==> src/rtl/mips_pkg.sv <==
// Shared opcodes, FSM states and access-size encoding for the MIPS32 memory stage.
package mips_pkg;

  localparam logic [5:0] OP_LB  = 6'h20;
  localparam logic [5:0] OP_LH  = 6'h21;
  localparam logic [5:0] OP_LW  = 6'h23;
  localparam logic [5:0] OP_LBU = 6'h24;
  localparam logic [5:0] OP_LHU = 6'h25;
  localparam logic [5:0] OP_SB  = 6'h28;
  localparam logic [5:0] OP_SH  = 6'h29;
  localparam logic [5:0] OP_SW  = 6'h2B;

  typedef enum logic {IDLE, WAIT} state_e;

  typedef enum logic [1:0] {SZ_B, SZ_H, SZ_W} size_e;

  typedef struct packed {
    logic        reg_write;
    logic        mem_to_reg;
    logic        pc_to_reg;
    logic [31:0] pc;
    logic [31:0] ir;
    logic [31:0] alu_res;
    logic [31:0] mem_data;
    logic [4:0]  write_addr;
    logic        exc_misalign;
    logic        bus_err;
  } memwb_t;

endpackage

==> src/rtl/mem_align.sv <==
// Size/sign decode, alignment check, store lane formatting and load extension (little-endian).
module mem_align
  import mips_pkg::*;
(
  input  logic [5:0]  opcode,
  input  logic        mem_op,
  input  logic [31:0] addr,
  input  logic [31:0] store_data,
  input  logic [31:0] rdata,
  output logic        misalign,
  output logic [3:0]  be,
  output logic [31:0] wdata,
  output logic [31:0] load_data
);

  size_e       size;
  logic        is_unsigned;
  logic [7:0]  byte_lane;
  logic [15:0] half_lane;

  always_comb begin
    size        = SZ_W;
    is_unsigned = 1'b0;
    case (opcode)
      OP_LB, OP_SB: size = SZ_B;
      OP_LBU: begin
        size        = SZ_B;
        is_unsigned = 1'b1;
      end
      OP_LH, OP_SH: size = SZ_H;
      OP_LHU: begin
        size        = SZ_H;
        is_unsigned = 1'b1;
      end
      default: size = SZ_W;
    endcase
  end

  assign byte_lane = rdata[{addr[1:0], 3'b000} +: 8];
  assign half_lane = addr[1] ? rdata[31:16] : rdata[15:0];

  assign misalign = mem_op & (((size == SZ_H) & addr[0]) |
                              ((size == SZ_W) & (addr[1:0] != 2'b00)));

  always_comb begin
    be        = 4'b1111;
    wdata     = store_data;
    load_data = rdata;
    case (size)
      SZ_B: begin
        be        = 4'b0001 << addr[1:0];
        wdata     = {4{store_data[7:0]}};
        load_data = {{24{~is_unsigned & byte_lane[7]}}, byte_lane};
      end
      SZ_H: begin
        be        = addr[1] ? 4'b1100 : 4'b0011;
        wdata     = {2{store_data[15:0]}};
        load_data = {{16{~is_unsigned & half_lane[15]}}, half_lane};
      end
      default: begin
        be        = 4'b1111;
        wdata     = store_data;
        load_data = rdata;
      end
    endcase
  end

endmodule

==> src/rtl/mem_stage.sv <==
// MEM stage: data-memory handshake FSM with timeout, stall generation and MEM/WB register.
module mem_stage
  import mips_pkg::*;
#(
  parameter int unsigned TIMEOUT = 16
) (
  input  logic        clock,
  input  logic        reset,
  input  logic        imem_read,
  input  logic        imem_write,
  input  logic        imem_to_reg,
  input  logic        ipc_to_reg,
  input  logic        ireg_write,
  input  logic [31:0] iPC,
  input  logic [31:0] iIR,
  input  logic [31:0] ialu_res,
  input  logic [31:0] iData_forMem,
  input  logic [4:0]  iwrite_addr,
  output logic        dmem_req,
  output logic        dmem_we,
  output logic [31:0] dmem_addr,
  output logic [31:0] dmem_wdata,
  output logic [3:0]  dmem_be,
  input  logic [31:0] dmem_rdata,
  input  logic        dmem_ready,
  output logic        stall,
  output logic        oreg_write,
  output logic        omem_to_reg,
  output logic        opc_to_reg,
  output logic [31:0] oPC,
  output logic [31:0] oIR,
  output logic [31:0] oalu_res,
  output logic [31:0] omem_data,
  output logic [4:0]  owrite_addr,
  output logic        oexc_misalign,
  output logic        obus_err
);

  localparam int unsigned CntW = $clog2(TIMEOUT + 1);
  localparam logic [CntW-1:0] TimeoutCnt = CntW'(TIMEOUT);

  state_e          state_q, state_d;
  logic [CntW-1:0] cnt_q, cnt_d;
  memwb_t          wb_q, wb_d;

  logic        mem_op;
  logic        misalign;
  logic        timeout_hit;
  logic [31:0] load_data;

  assign mem_op = imem_read | imem_write;

  mem_align u_align (
    .opcode     (iIR[31:26]),
    .mem_op     (mem_op),
    .addr       (ialu_res),
    .store_data (iData_forMem),
    .rdata      (dmem_rdata),
    .misalign   (misalign),
    .be         (dmem_be),
    .wdata      (dmem_wdata),
    .load_data  (load_data)
  );

  assign dmem_req    = ~reset & mem_op & ~misalign;
  assign dmem_we     = dmem_req & imem_write;
  assign dmem_addr   = {ialu_res[31:2], 2'b00};
  // Ready on the final wait cycle still completes the access.
  assign timeout_hit = (state_q == WAIT) & (cnt_q == TimeoutCnt) & ~dmem_ready;
  assign stall       = dmem_req & ~dmem_ready & ~timeout_hit;

  always_comb begin
    state_d = state_q;
    cnt_d   = cnt_q;
    case (state_q)
      IDLE: begin
        if (dmem_req && !dmem_ready) begin
          state_d = WAIT;
          cnt_d   = CntW'(1);
        end
      end
      WAIT: begin
        if (!dmem_req || dmem_ready || timeout_hit) begin
          state_d = IDLE;
          cnt_d   = '0;
        end else begin
          cnt_d = cnt_q + CntW'(1);
        end
      end
      default: begin
        state_d = IDLE;
        cnt_d   = '0;
      end
    endcase
  end

  // A stalled cycle leaves wb_d at all-zero, i.e. a bubble.
  always_comb begin
    wb_d = '0;
    if (!stall) begin
      wb_d.reg_write  = ireg_write;
      wb_d.mem_to_reg = imem_to_reg;
      wb_d.pc_to_reg  = ipc_to_reg;
      wb_d.pc         = iPC;
      wb_d.ir         = iIR;
      wb_d.alu_res    = ialu_res;
      wb_d.write_addr = iwrite_addr;
      if (misalign) begin
        wb_d.reg_write    = 1'b0;
        wb_d.exc_misalign = 1'b1;
      end else if (timeout_hit) begin
        wb_d.reg_write = 1'b0;
        wb_d.bus_err   = 1'b1;
      end else if (imem_read) begin
        wb_d.mem_data = load_data;
      end
    end
  end

  always_ff @(posedge clock) begin
    if (reset) begin
      state_q <= IDLE;
      cnt_q   <= '0;
      wb_q    <= '0;
    end else begin
      state_q <= state_d;
      cnt_q   <= cnt_d;
      wb_q    <= wb_d;
    end
  end

  assign oreg_write    = wb_q.reg_write;
  assign omem_to_reg   = wb_q.mem_to_reg;
  assign opc_to_reg    = wb_q.pc_to_reg;
  assign oPC           = wb_q.pc;
  assign oIR           = wb_q.ir;
  assign oalu_res      = wb_q.alu_res;
  assign omem_data     = wb_q.mem_data;
  assign owrite_addr   = wb_q.write_addr;
  assign oexc_misalign = wb_q.exc_misalign;
  assign obus_err      = wb_q.bus_err;

endmodule

==> config.mk <==
export PLATFORM = asap7
export DESIGN_NAME = mem_stage
export DESIGN_NICKNAME = d
export VERILOG_FILES = /design/src/rtl/mips_pkg.sv /design/src/rtl/mem_align.sv /design/src/rtl/mem_stage.sv
export SDC_FILE = /design/constraint.sdc
export NUM_CORES = 1
export LEC_CHECK = 0
export BUFFER_PORTS_ARGS = -buffer_cell BUFx2_ASAP7_75t_R
export CORE_MARGIN = 2
export CORE_UTILIZATION = 35
export CORNER = TC
export DETAILED_ROUTE_END_ITERATION = 8
export PLACE_DENSITY = 0.61
export SETUP_SLACK_MARGIN = 40.0
export SYNTH_ARGS = -nofsm -noshare
export SYNTH_HDL_FRONTEND = slang
export SYNTH_SLANG_ARGS = --single-unit
==> constraint.sdc <==
# times in ps, capacitances in fF
create_clock -name clock -period 476 [get_ports clock]
set_clock_uncertainty 15 [all_clocks]
set_input_delay 142.8 -clock clock [delete_from_list [all_inputs] [get_ports clock]]
set_output_delay 142.8 -clock clock [all_outputs]
set_load 1 [all_outputs]
==> impl_metrics.env, run 1 <==
export IMPL_areaGrowthSynthToFinish_pct=41.38
export IMPL_synth_yosys_warnings=1
export IMPL_syn_area_um2=89.49
export IMPL_dp_cells=1147
export IMPL_yosysSeqAreaShare_pct=46.92
export IMPL_worstPathArrival_ps=309
export IMPL_detail_route_vias_per_cell=5.743
export IMPL_syn_avg_cell_area_um2=0.1282
export IMPL_synth_compound_area_share_pct=11.76
export IMPL_hold_class="in2reg"
export IMPL_outcome="finished clean"
export IMPL_worst_slack_ps=8.854
export IMPL_slew_violations=0
export IMPL_yosys_area_top_type_share_pct=46.92
export IMPL_drc_errors=0
export IMPL_grt_pass1_vias=6471
export IMPL_core_um2=249.5
export IMPL_fin_crit_sh_pct=98.14
export IMPL_hold_violations=0
export IMPL_drtIter0Drc=116
export IMPL_finalWirelength_mm=2.730
export IMPL_grt_max_degree=58
export IMPL_worstPathRequired_ps=318
export IMPL_setup_viol=0
export IMPL_clkLatencyLatePin_ps=84
export IMPL_initial_core_util_pct=35.87
export IMPL_leakage_nw=122.5
export IMPL_holdWs_ps=60.86
export IMPL_period_minus_slack_ps=467.1
export IMPL_wl_per_cell_um=2.296
export IMPL_fin_area_um2=126.5
export IMPL_die_width_um=19.99
export IMPL_tightest_slew_ps=123.6
export IMPL_nNetsFinal=1233
export IMPL_grt_pass1_wl_mm=3.933
export IMPL_fin_tns_setup_ps=0
export IMPL_dp_hpwl_mm=2.270
export IMPL_ys_top_cells_by_area="DFFHQNx1 (47%), AND2x2 (11%), AND2x4 (9.8%), INVx1 (7.5%), AO21x1 (5.3%)"
export IMPL_maxCapViolCount=0
export IMPL_numCtsBuffers=17
export IMPL_grt_setup_unrepaired="true"
export IMPL_die_area_um2=399.6
export IMPL_ant_nets=0
export IMPL_netlist_instances=698
export IMPL_grt_total_usage_pct=7.902
export IMPL_synth_cell_type_count=25
export IMPL_cp_start_kind="input pin"
export IMPL_fmax_mhz=2141
export IMPL_synth_comb_area_leader="simple AND/OR/NAND/NOR gates"
export IMPL_ys_ff_latch=144
export IMPL_path_clk_slew_ps=20
export IMPL_max_slew_margin_pct=61.37
export IMPL_io_pins=382
export IMPL_std_cell_rows=58
export IMPL_dpl_instance_area_um2=116.6
export IMPL_cp_max_fo=7
export IMPL_clk_path_buf_depth=2
export IMPL_synthAdderAreaFrac_pct=0
export IMPL_worstSetupPathType="in2out"
export IMPL_synth_simple_area_share_pct=26.26
export IMPL_htree_levels=4
export IMPL_cts_sinks=144
export IMPL_antenna_cells=0
export IMPL_cts_tree="done"
export IMPL_power_per_cell_area_mw_per_mm2=7335
export IMPL_die_h_um=19.99
export IMPL_portBuffers=379
export IMPL_first_pass_iters=4
export IMPL_ir_drop_mv=2.514
export IMPL_yosysTopAreaCell="DFFHQNx1"
export IMPL_pre_cts_slack_ps=-8.481
export IMPL_cts_root_buf="BUFx4"
export IMPL_drive_gt1_share_pct=61.98
export IMPL_place_gp_congestion=0.5817
export IMPL_endpoint_kind="output port"
export IMPL_instances_no_fill=1189
export IMPL_gr_total_overflow=0
export IMPL_synth_xor_area_share_pct=0
export IMPL_num_vias=6829
Yosys cell counts:
cell	count
BUFx12f	7
OA21x2	26
BUFx2	63
DFFHQNx1	144
NOR3x1	1
OR5x1	1
AO221x1	4
BUFx3	3
AOI211x1	2
NAND2x1	9
OR2x2	4
AND2x4	60
OA211x2	5
OR3x1	1
AOI21x1	1
OR4x1	1
AND2x2	108
TIELOx1	1
AND4x1	14
NOR2x1	8
INVx1	154
AND3x1	18
AO222x2	7
AO21x1	54
OA22x2	2
kinds of logic after synthesis:
kind of cell	count (synthesis)
buffers and inverters	227
AND/OR/NAND/NOR	225
flip-flops	144
AO/OA/AOI/OAI	101
other	1
worst paths after layout:
check,to,depth (start not counted),startpoint,slack (ps)
setup / recovery,dmem_wdata[13],7,iIR[28],9
hold / removal,oPC[11]$_SDFF_PP0_,2,iPC[11],61
setup reg to reg,oexc_misalign$_SDFF_PP0_,7,cnt_q[4]$_SDFFE_PP0P_,129
hold reg to reg,cnt_q[4]$_SDFFE_PP0P_,2,cnt_q[4]$_SDFFE_PP0P_,65
routing by layer:
layer  global-route usage [%]  wire length [µm]  vias to the layer above
M7                          0                 0                        -
M6                          0                 0                        0
M5                      4.461               242                        2
M4                      7.408               472                      184
M3                      12.50              1029                      557
M2                      15.34               985                     3294
M1                          -                 -                     2792
what timing repair did:
| item | CTS | global route |
|---|---|---|
| setup buffers | 3 | 2 |
| hold buffers | 0 | 0 |
| cloned | 4 | 1 |
| gates resized for setup | 45 | 12 |
| endpoints found under the setup margin | 31 | 31 |
| pin swaps | 7 | 7 |
placed cells by master, fill, tap and decap left out, drive strengths merged, types with 8 or more instances in the layout:
master and count:
OA21 26, NAND2 10, NOR2 8, INV 159, AO21 54, AND4 14
DFFHQN 144, BUF 434, AND3 18, AND2 168
power breakdown:
group,leakage [nW],total [mW],switching [mW],internal [mW]
sequential,32.4,0.379,0.00490,0.374
combinational,81.0,0.149,0.0605,0.0880
clock,9.03,0.401,0.173,0.228
worst max-delay path, stage by stage:
cell and delay [ps]:
BUFx12f 14, NAND2x1 11, AND4x2 50, BUFx6f 28, AND3x1 26, AO21x1 17, BUFx3 18
stage by stage:
step	utilization (%)	power [mW]
finish	50.72	0.9281
global route	50.72	0.9546
CTS	50.49	0.9370
detailed placement	46.74	0.5356
global placement	46.74	0.5353
floorplan	-	0.4745
final cells by class:
class,instances,area (µm²)
Clock buffer,20,4.680
Fill cell,1339,122.9
Multi-Input combinational cell,327,34.37
Timing Repair Buffer,414,32.35
Clock inverter,12,2.887
Sequential cell,144,41.99
Tie cell,2,0.08748
Inverter,154,6.780
Tap cell,116,3.383
No activity file was read; power rests on OpenSTA's default activity.
==> run 2, diff against run 1 <==
--- a/config.mk
+++ b/config.mk
@@ -11,6 +11,7 @@
 export CORNER = TC
 export DETAILED_ROUTE_END_ITERATION = 8
 export PLACE_DENSITY = 0.61
+export RECOVER_POWER = 25
 export SETUP_SLACK_MARGIN = 40.0
 export SYNTH_ARGS = -nofsm -noshare
 export SYNTH_HDL_FRONTEND = slang
==> impl_metrics.env, run 2 (same netlist as run 1, synthesis figures left out) <==
export IMPL_gr_total_overflow=0
export IMPL_hold_buffers=0
export IMPL_multi_input_comb_area_um2=34.37
export IMPL_num_vias=6827
export IMPL_antenna_cells=0
export IMPL_startpoint="iIR[28]"
export IMPL_grt_setup_unrepaired="true"
export IMPL_wl_m4_um=471
export IMPL_wl_per_cell_um=2.299
export IMPL_tightest_slew_ps=218.5
export IMPL_core_um2=249.5
export IMPL_final_common_cell="BUFx2"
export IMPL_place_gp_congestion=0.5817
export IMPL_seqPwrFrac_pct=40.8
export IMPL_cp_slowest_cell="OR4x1"
export IMPL_maxCapViolCount=0
export IMPL_initial_core_util_pct=35.87
export IMPL_leakage_nw=121.9
export IMPL_slew_violations=0
export IMPL_pwr_share_comb_pct=16.0
export IMPL_fin_tns_setup_ps=0
export IMPL_cts_root_buf="BUFx4"
export IMPL_ant_nets=0
export IMPL_portBuffers=379
export IMPL_die_h_um=19.99
export IMPL_r2r_end="oalu_res[25]$_SDFF_PP0_"
export IMPL_cp_num_cells=7
export IMPL_internal_power_mw=0.6895
export IMPL_grt_pass1_vias=6471
export IMPL_period_minus_slack_ps=466.6
export IMPL_numCtsBuffers=17
export IMPL_grt_pass1_wl_mm=3.933
export IMPL_fin_crit_sh_pct=98.02
export IMPL_rrSetupSlack_ps=72
export IMPL_seqCellArea_um2=41.99
export IMPL_setup_viol=0
export IMPL_first_pass_iters=4
export IMPL_ir_drop_mv=2.517
export IMPL_worstPathRequired_ps=318
export IMPL_nNetsFinal=1233
export IMPL_worst_slack_ps=9.414
export IMPL_worstRegToRegCells=7
export IMPL_power_frac_clock_pct=43.2
export IMPL_pre_cts_slack_ps=-8.481
export IMPL_gr_usage_m2_pct=15.34
export IMPL_die_area_um2=399.6
export IMPL_cp_start_kind="input pin"
export IMPL_hold_violations=0
export IMPL_grt_busiest_layer="M2"
export IMPL_hold_class="in2reg"
export IMPL_use_m3_pct=12.50
export IMPL_cp_slowest_stage_delay_ps=38
export IMPL_crit_family="buffers and inverters"
export IMPL_swShare_pct=25.67
export IMPL_cp_max_fo=6
export IMPL_endpoint="dmem_be[1]"
export IMPL_drt_m2_wl_um=986
export IMPL_layout_common_cells="BUFx2 (360), INVx1 (151), DFFHQNx1 (144), AND2x2 (107), AND2x4 (61)"
export IMPL_path_clk_slew_ps=20
export IMPL_drc_errors=0
export IMPL_cts_tree="done"
export IMPL_dpl_instance_area_um2=116.6
export IMPL_grt_max_degree=58
export IMPL_outcome="finished clean"
export IMPL_io_pins=382
export IMPL_dp_hpwl_mm=2.270
export IMPL_max_slew_margin_pct=31.71
export IMPL_endpoint_kind="output port"
export IMPL_power_per_cell_area_mw_per_mm2=7348
export IMPL_wl_m3_mm=1.032
export IMPL_clk_path_buf_depth=2
export IMPL_clkLatencyLatePin_ps=84
export IMPL_htree_levels=4
export IMPL_p_sw_mw=0.2382
export IMPL_fmax_mhz=2143
export IMPL_fillCellCount=1339
export IMPL_fin_area_um2=126.3
export IMPL_worstSetupPathType="in2out"
export IMPL_critPathBufInv=3
export IMPL_drive_gt1_share_pct=61.98
export IMPL_areaGrowthSynthToFinish_pct=41.10
export IMPL_worstPathArrival_ps=309
export IMPL_std_cell_rows=58
export IMPL_grt_total_usage_pct=7.902
export IMPL_crit_top_cell="AO21x1"
export IMPL_die_width_um=19.99
export IMPL_hold_path_depth=2
export IMPL_cts_sinks=144
export IMPL_detail_route_vias_per_cell=5.742
export IMPL_grtUsagem4_pct=7.408
export IMPL_path_cells="BUFx12f > AND2x4 > OR4x1 > BUFx6f > AO21x1 > AO21x1 > BUFx3"
export IMPL_reg2reg_from="cnt_q[4]$_SDFFE_PP0P_"
export IMPL_drtIter0Drc=118
export IMPL_finalWirelength_mm=2.733
-- run 2: cell count changes in the layout (fill, tap and decap cells not counted) --
cell	previous run	this run
BUFx6f	12	9
BUFx2	355	360
BUFx3	41	39
-- run 2: worst min-delay path by stage --
stage,start,endpoint,slack [ps]
6_report,iPC[11],oPC[11]$_SDFF_PP0_,61
2_1_floorplan,cnt_q[4]$_SDFFE_PP0P_,cnt_q[4]$_SDFFE_PP0P_,61
3_3_place_gp,cnt_q[4]$_SDFFE_PP0P_,cnt_q[4]$_SDFFE_PP0P_,64
3_5_place_dp,cnt_q[4]$_SDFFE_PP0P_,cnt_q[4]$_SDFFE_PP0P_,64
4_1_cts,iIR[29],oIR[29]$_SDFF_PP0_,58
5_1_grt,iwrite_addr[3],owrite_addr[3]$_SDFF_PP0_,54
-- run 2: through the flow --
step	util, %	instances	total power [mW]	hold slack [ps]
after floorplan	-	699	0.4745	60.57
after global routing	50.62	1189	0.9545	54.19
after global placement	46.74	1147	0.5353	63.85
final	50.62	1189	0.9279	60.87
after detailed placement	46.74	1147	0.5356	63.64
after CTS	50.49	1186	0.9370	57.94
-- run 2: cell type report --
type | count | area share, %
Tie cell | 2 | 0.06928
Inverter | 154 | 5.369
Timing Repair Buffer | 414 | 25.42
Clock buffer | 20 | 3.706
Sequential cell | 144 | 33.25
Tap cell | 116 | 2.679
Clock inverter | 12 | 2.286
Multi-Input combinational cell | 327 | 27.21
-- run 2: timing repair --
item	CTS	global route
setup buffers	3	2
setup endpoints to repair	31	31
pin swaps	7	7
cloned	4	1
resized for setup	45	12
-- run 2: per-layer routing --
metal	up-vias	part of all wire, %
M1	2792	-
M2	3300	36
M3	551	38
M4	182	17
M5	2	8.9
M6	0	0
M7	-	0
-- run 2: power groups by stage --
| stage | registers (mW) | clock network (mW) | logic (mW) |
|---|---|---|---|
| 2_1_floorplan | 0.390 | 0 | 0.0842 |
| 3_5_place_dp | 0.391 | 0 | 0.145 |
| 5_1_grt | 0.379 | 0.420 | 0.156 |
| 4_1_cts | 0.379 | 0.409 | 0.149 |
| 6_report | 0.379 | 0.401 | 0.148 |
| 3_3_place_gp | 0.391 | 0 | 0.145 |
==> run 3, diff against run 2 <==
--- a/config.mk
+++ b/config.mk
@@ -5,14 +5,16 @@
 export SDC_FILE = /design/constraint.sdc
 export NUM_CORES = 1
 export LEC_CHECK = 0
+export ABC_AREA = 1
 export BUFFER_PORTS_ARGS = -buffer_cell BUFx2_ASAP7_75t_R
 export CORE_MARGIN = 2
 export CORE_UTILIZATION = 35
 export CORNER = TC
 export DETAILED_ROUTE_END_ITERATION = 8
-export PLACE_DENSITY = 0.61
+export PLACE_DENSITY = 0.62
 export RECOVER_POWER = 25
 export SETUP_SLACK_MARGIN = 40.0
 export SYNTH_ARGS = -nofsm -noshare
 export SYNTH_HDL_FRONTEND = slang
 export SYNTH_SLANG_ARGS = --single-unit
+export TNS_END_PERCENT = 100
--- a/constraint.sdc
+++ b/constraint.sdc
@@ -3,4 +3,4 @@
 set_clock_uncertainty 15 [all_clocks]
 set_input_delay 142.8 -clock clock [delete_from_list [all_inputs] [get_ports clock]]
 set_output_delay 142.8 -clock clock [all_outputs]
-set_load 1 [all_outputs]
+set_load 5 [all_outputs]
==> impl_metrics.env, run 3 <==
export IMPL_ir_drop_mv=2.862
export IMPL_finalWirelength_mm=2.678
export IMPL_layout_common_cells="BUFx2 (351), INVx1 (152), DFFHQNx1 (144), AND2x2 (115), NOR2x1 (42)"
export IMPL_worstPathRequired_ps=318
export IMPL_yosysTopAreaCell="DFFHQNx1"
export IMPL_worstRegToRegCells=8
export IMPL_cp_max_fo=5
export IMPL_clkLatencyLatePin_ps=87
export IMPL_drtIter0Drc=91
export IMPL_cts_sinks=144
export IMPL_cts_tree="done"
export IMPL_hold_violations=0
export IMPL_ys_ff_latch=144
export IMPL_htree_levels=4
export IMPL_leakage_nw=114.1
export IMPL_syn_avg_cell_area_um2=0.1271
export IMPL_dp_hpwl_mm=2.272
export IMPL_yosysMostFrequentCell="INVx1"
export IMPL_std_cell_rows=57
export IMPL_worst_slack_ps=0.8432
export IMPL_period_minus_slack_ps=475.2
export IMPL_pre_cts_slack_ps=-22.56
export IMPL_hold_class="in2reg"
export IMPL_grt_setup_unrepaired="true"
export IMPL_die_width_um=19.57
export IMPL_ant_nets=0
export IMPL_synth_ff_type="DFFHQNx1"
export IMPL_worstSetupPathType="in2out"
export IMPL_fin_crit_sh_pct=99.82
export IMPL_power_per_cell_area_mw_per_mm2=7476
export IMPL_cts_root_buf="BUFx4"
export IMPL_detail_route_vias_per_cell=5.616
export IMPL_synthTopCellsByCount="INVx1 (153), DFFHQNx1 (144), AND2x2 (123)"
export IMPL_yosysSeqAreaShare_pct=49.52
export IMPL_cp_start_kind="input pin"
export IMPL_ys_top_cells_by_area="DFFHQNx1 (50%), AND2x2 (13%), INVx1 (7.9%), AOI21x1 (5.0%), BUFx2 (4.6%)"
export IMPL_synth_async_reset_ratio_pct=0
export IMPL_gr_total_overflow=0
export IMPL_first_pass_iters=4
export IMPL_grt_pass1_wl_mm=3.860
export IMPL_die_h_um=19.57
export IMPL_outcome="finished clean"
export IMPL_drt_m2_wl_um=897
export IMPL_holdWs_ps=54.94
export IMPL_nNetsFinal=1211
export IMPL_yosys_area_top_type_share_pct=49.52
export IMPL_areaGrowthSynthToFinish_pct=45.62
export IMPL_place_gp_congestion=0.6116
export IMPL_path_clk_slew_ps=18
export IMPL_final_common_cell="BUFx2"
export IMPL_clk_path_buf_depth=2
export IMPL_initial_core_util_pct=35.55
export IMPL_utilization_pct=51.77
export IMPL_wl_per_cell_um=2.299
export IMPL_synth_yosys_warnings=1
export IMPL_fin_tns_setup_ps=0
export IMPL_core_um2=238.5
export IMPL_hold_path_depth=2
export IMPL_worstPathArrival_ps=317
export IMPL_total_power_mw=0.9232
export IMPL_die_area_um2=382.8
export IMPL_grt_total_usage_pct=8.199
export IMPL_netlist_instances=667
export IMPL_grt_pass1_vias=6256
export IMPL_portBuffers=379
export IMPL_num_vias=6543
export IMPL_maxCapViolCount=0
export IMPL_max_slew_margin_pct=74.86
export IMPL_wl_m3_mm=1.070
export IMPL_numCtsBuffers=17
export IMPL_antenna_cells=0
export IMPL_grt_max_degree=33
export IMPL_drc_errors=0
export IMPL_hold_buffers=0
export IMPL_endpoint_kind="output port"
export IMPL_io_pins=382
export IMPL_synth_cell_type_count=26
export IMPL_wl_m4_um=451
export IMPL_setup_viol=0
export IMPL_slew_violations=0
export IMPL_drive_gt1_share_pct=58.04
export IMPL_tightest_slew_ps=80.46
export IMPL_fmax_mhz=2105
export IMPL_syn_area_um2=84.80
[run 3: cell types whose count changed after synthesis, moves of 9 or more]
cell	previous run	this run
AND2x4	60	10
NOR2x1	8	44
AOI21x1	1	36
AO21x1	54	21
OA21x2	26	1
AO22x1	0	16
AND2x2	108	123
AND3x1	18	3
AND4x1	14	2
NAND2x1	9	19
BUFx2	63	54
BUFx6f	0	9
[run 3: timing repair]
item | 4_1_cts | 5_1_grt
setup buffers | 4 | 2
pin swaps | 16 | 12
endpoints found under the setup margin | 31 | 31
cloned | 1 | 0
gates resized for setup | 69 | 4
[run 3: area by class of cell]
class,count,area (µm²)
Clock buffer,18,3.572
Clock inverter,14,3.135
Fill cell,1253,115.0
Inverter,153,6.721
Multi-Input combinational cell,306,31.92
Sequential cell,144,41.99
Tap cell,114,3.324
Tie cell,2,0.08748
Timing Repair Buffer,414,32.73
[run 3: cell families after synthesis]
group | Yosys count | share of synthesized area (%)
other | 1 | 0.05158
DFF | 144 | 49.52
and+or+nand+nor | 215 | 23.88
buffers and inverters | 217 | 14.19
AOI/OAI and AO/OA | 88 | 11.98
xor gates and xnor gates | 2 | 0.3783
[run 3: report_power, final]
part / switching, mW / total, mW / leakage, nW / internal [mW]
Sequential: 0.00518 / 0.380 / 32.5 / 0.375
Combinational: 0.106 / 0.188 / 74.1 / 0.0820
Clock: 0.177 / 0.355 / 7.53 / 0.178
Total: 0.288 / 0.923 / 114 / 0.635
[run 3: final timing paths]
check / startpoint / end / slack (ps)
setup / recovery: iIR[27] / dmem_we / 0.8
hold / removal: ireg_write / oreg_write$_SDFF_PP0_ / 55
setup reg to reg: cnt_q[0]$_SDFFE_PP0P_ / oIR[6]$_SDFF_PP0_ / 156
hold reg to reg: state_q$_SDFF_PP0_ / cnt_q[0]$_SDFFE_PP0P_ / 58
[run 3: worst max-delay path, stage by stage]
cell	delay, ps
BUFx12f	12
NOR2x2	13
NAND3x2	30
BUFx3	27
OAI21x1	24
NAND2x1	25
NOR2x1	13
BUFx3	25
[run 3: through the flow]
stage	cells	cell area [µm²]
floorplan	668	85.82
global placement	1126	114.1
detailed placement	1126	114.1
CTS	1163	123.1
global route	1165	123.5
finish	1165	123.5
[run 3: layer usage]
metal  vias to the layer above  global-route usage (%)  part of all wire (%)
M6                           2                       0                     0
M4                         228                   7.001                    17
M7                           -                       0                     0
M1                        2674                       -                     -
M3                         533                   14.30                    40
M5                           4                   4.660                   9.7
M2                        3102                   15.04                    33
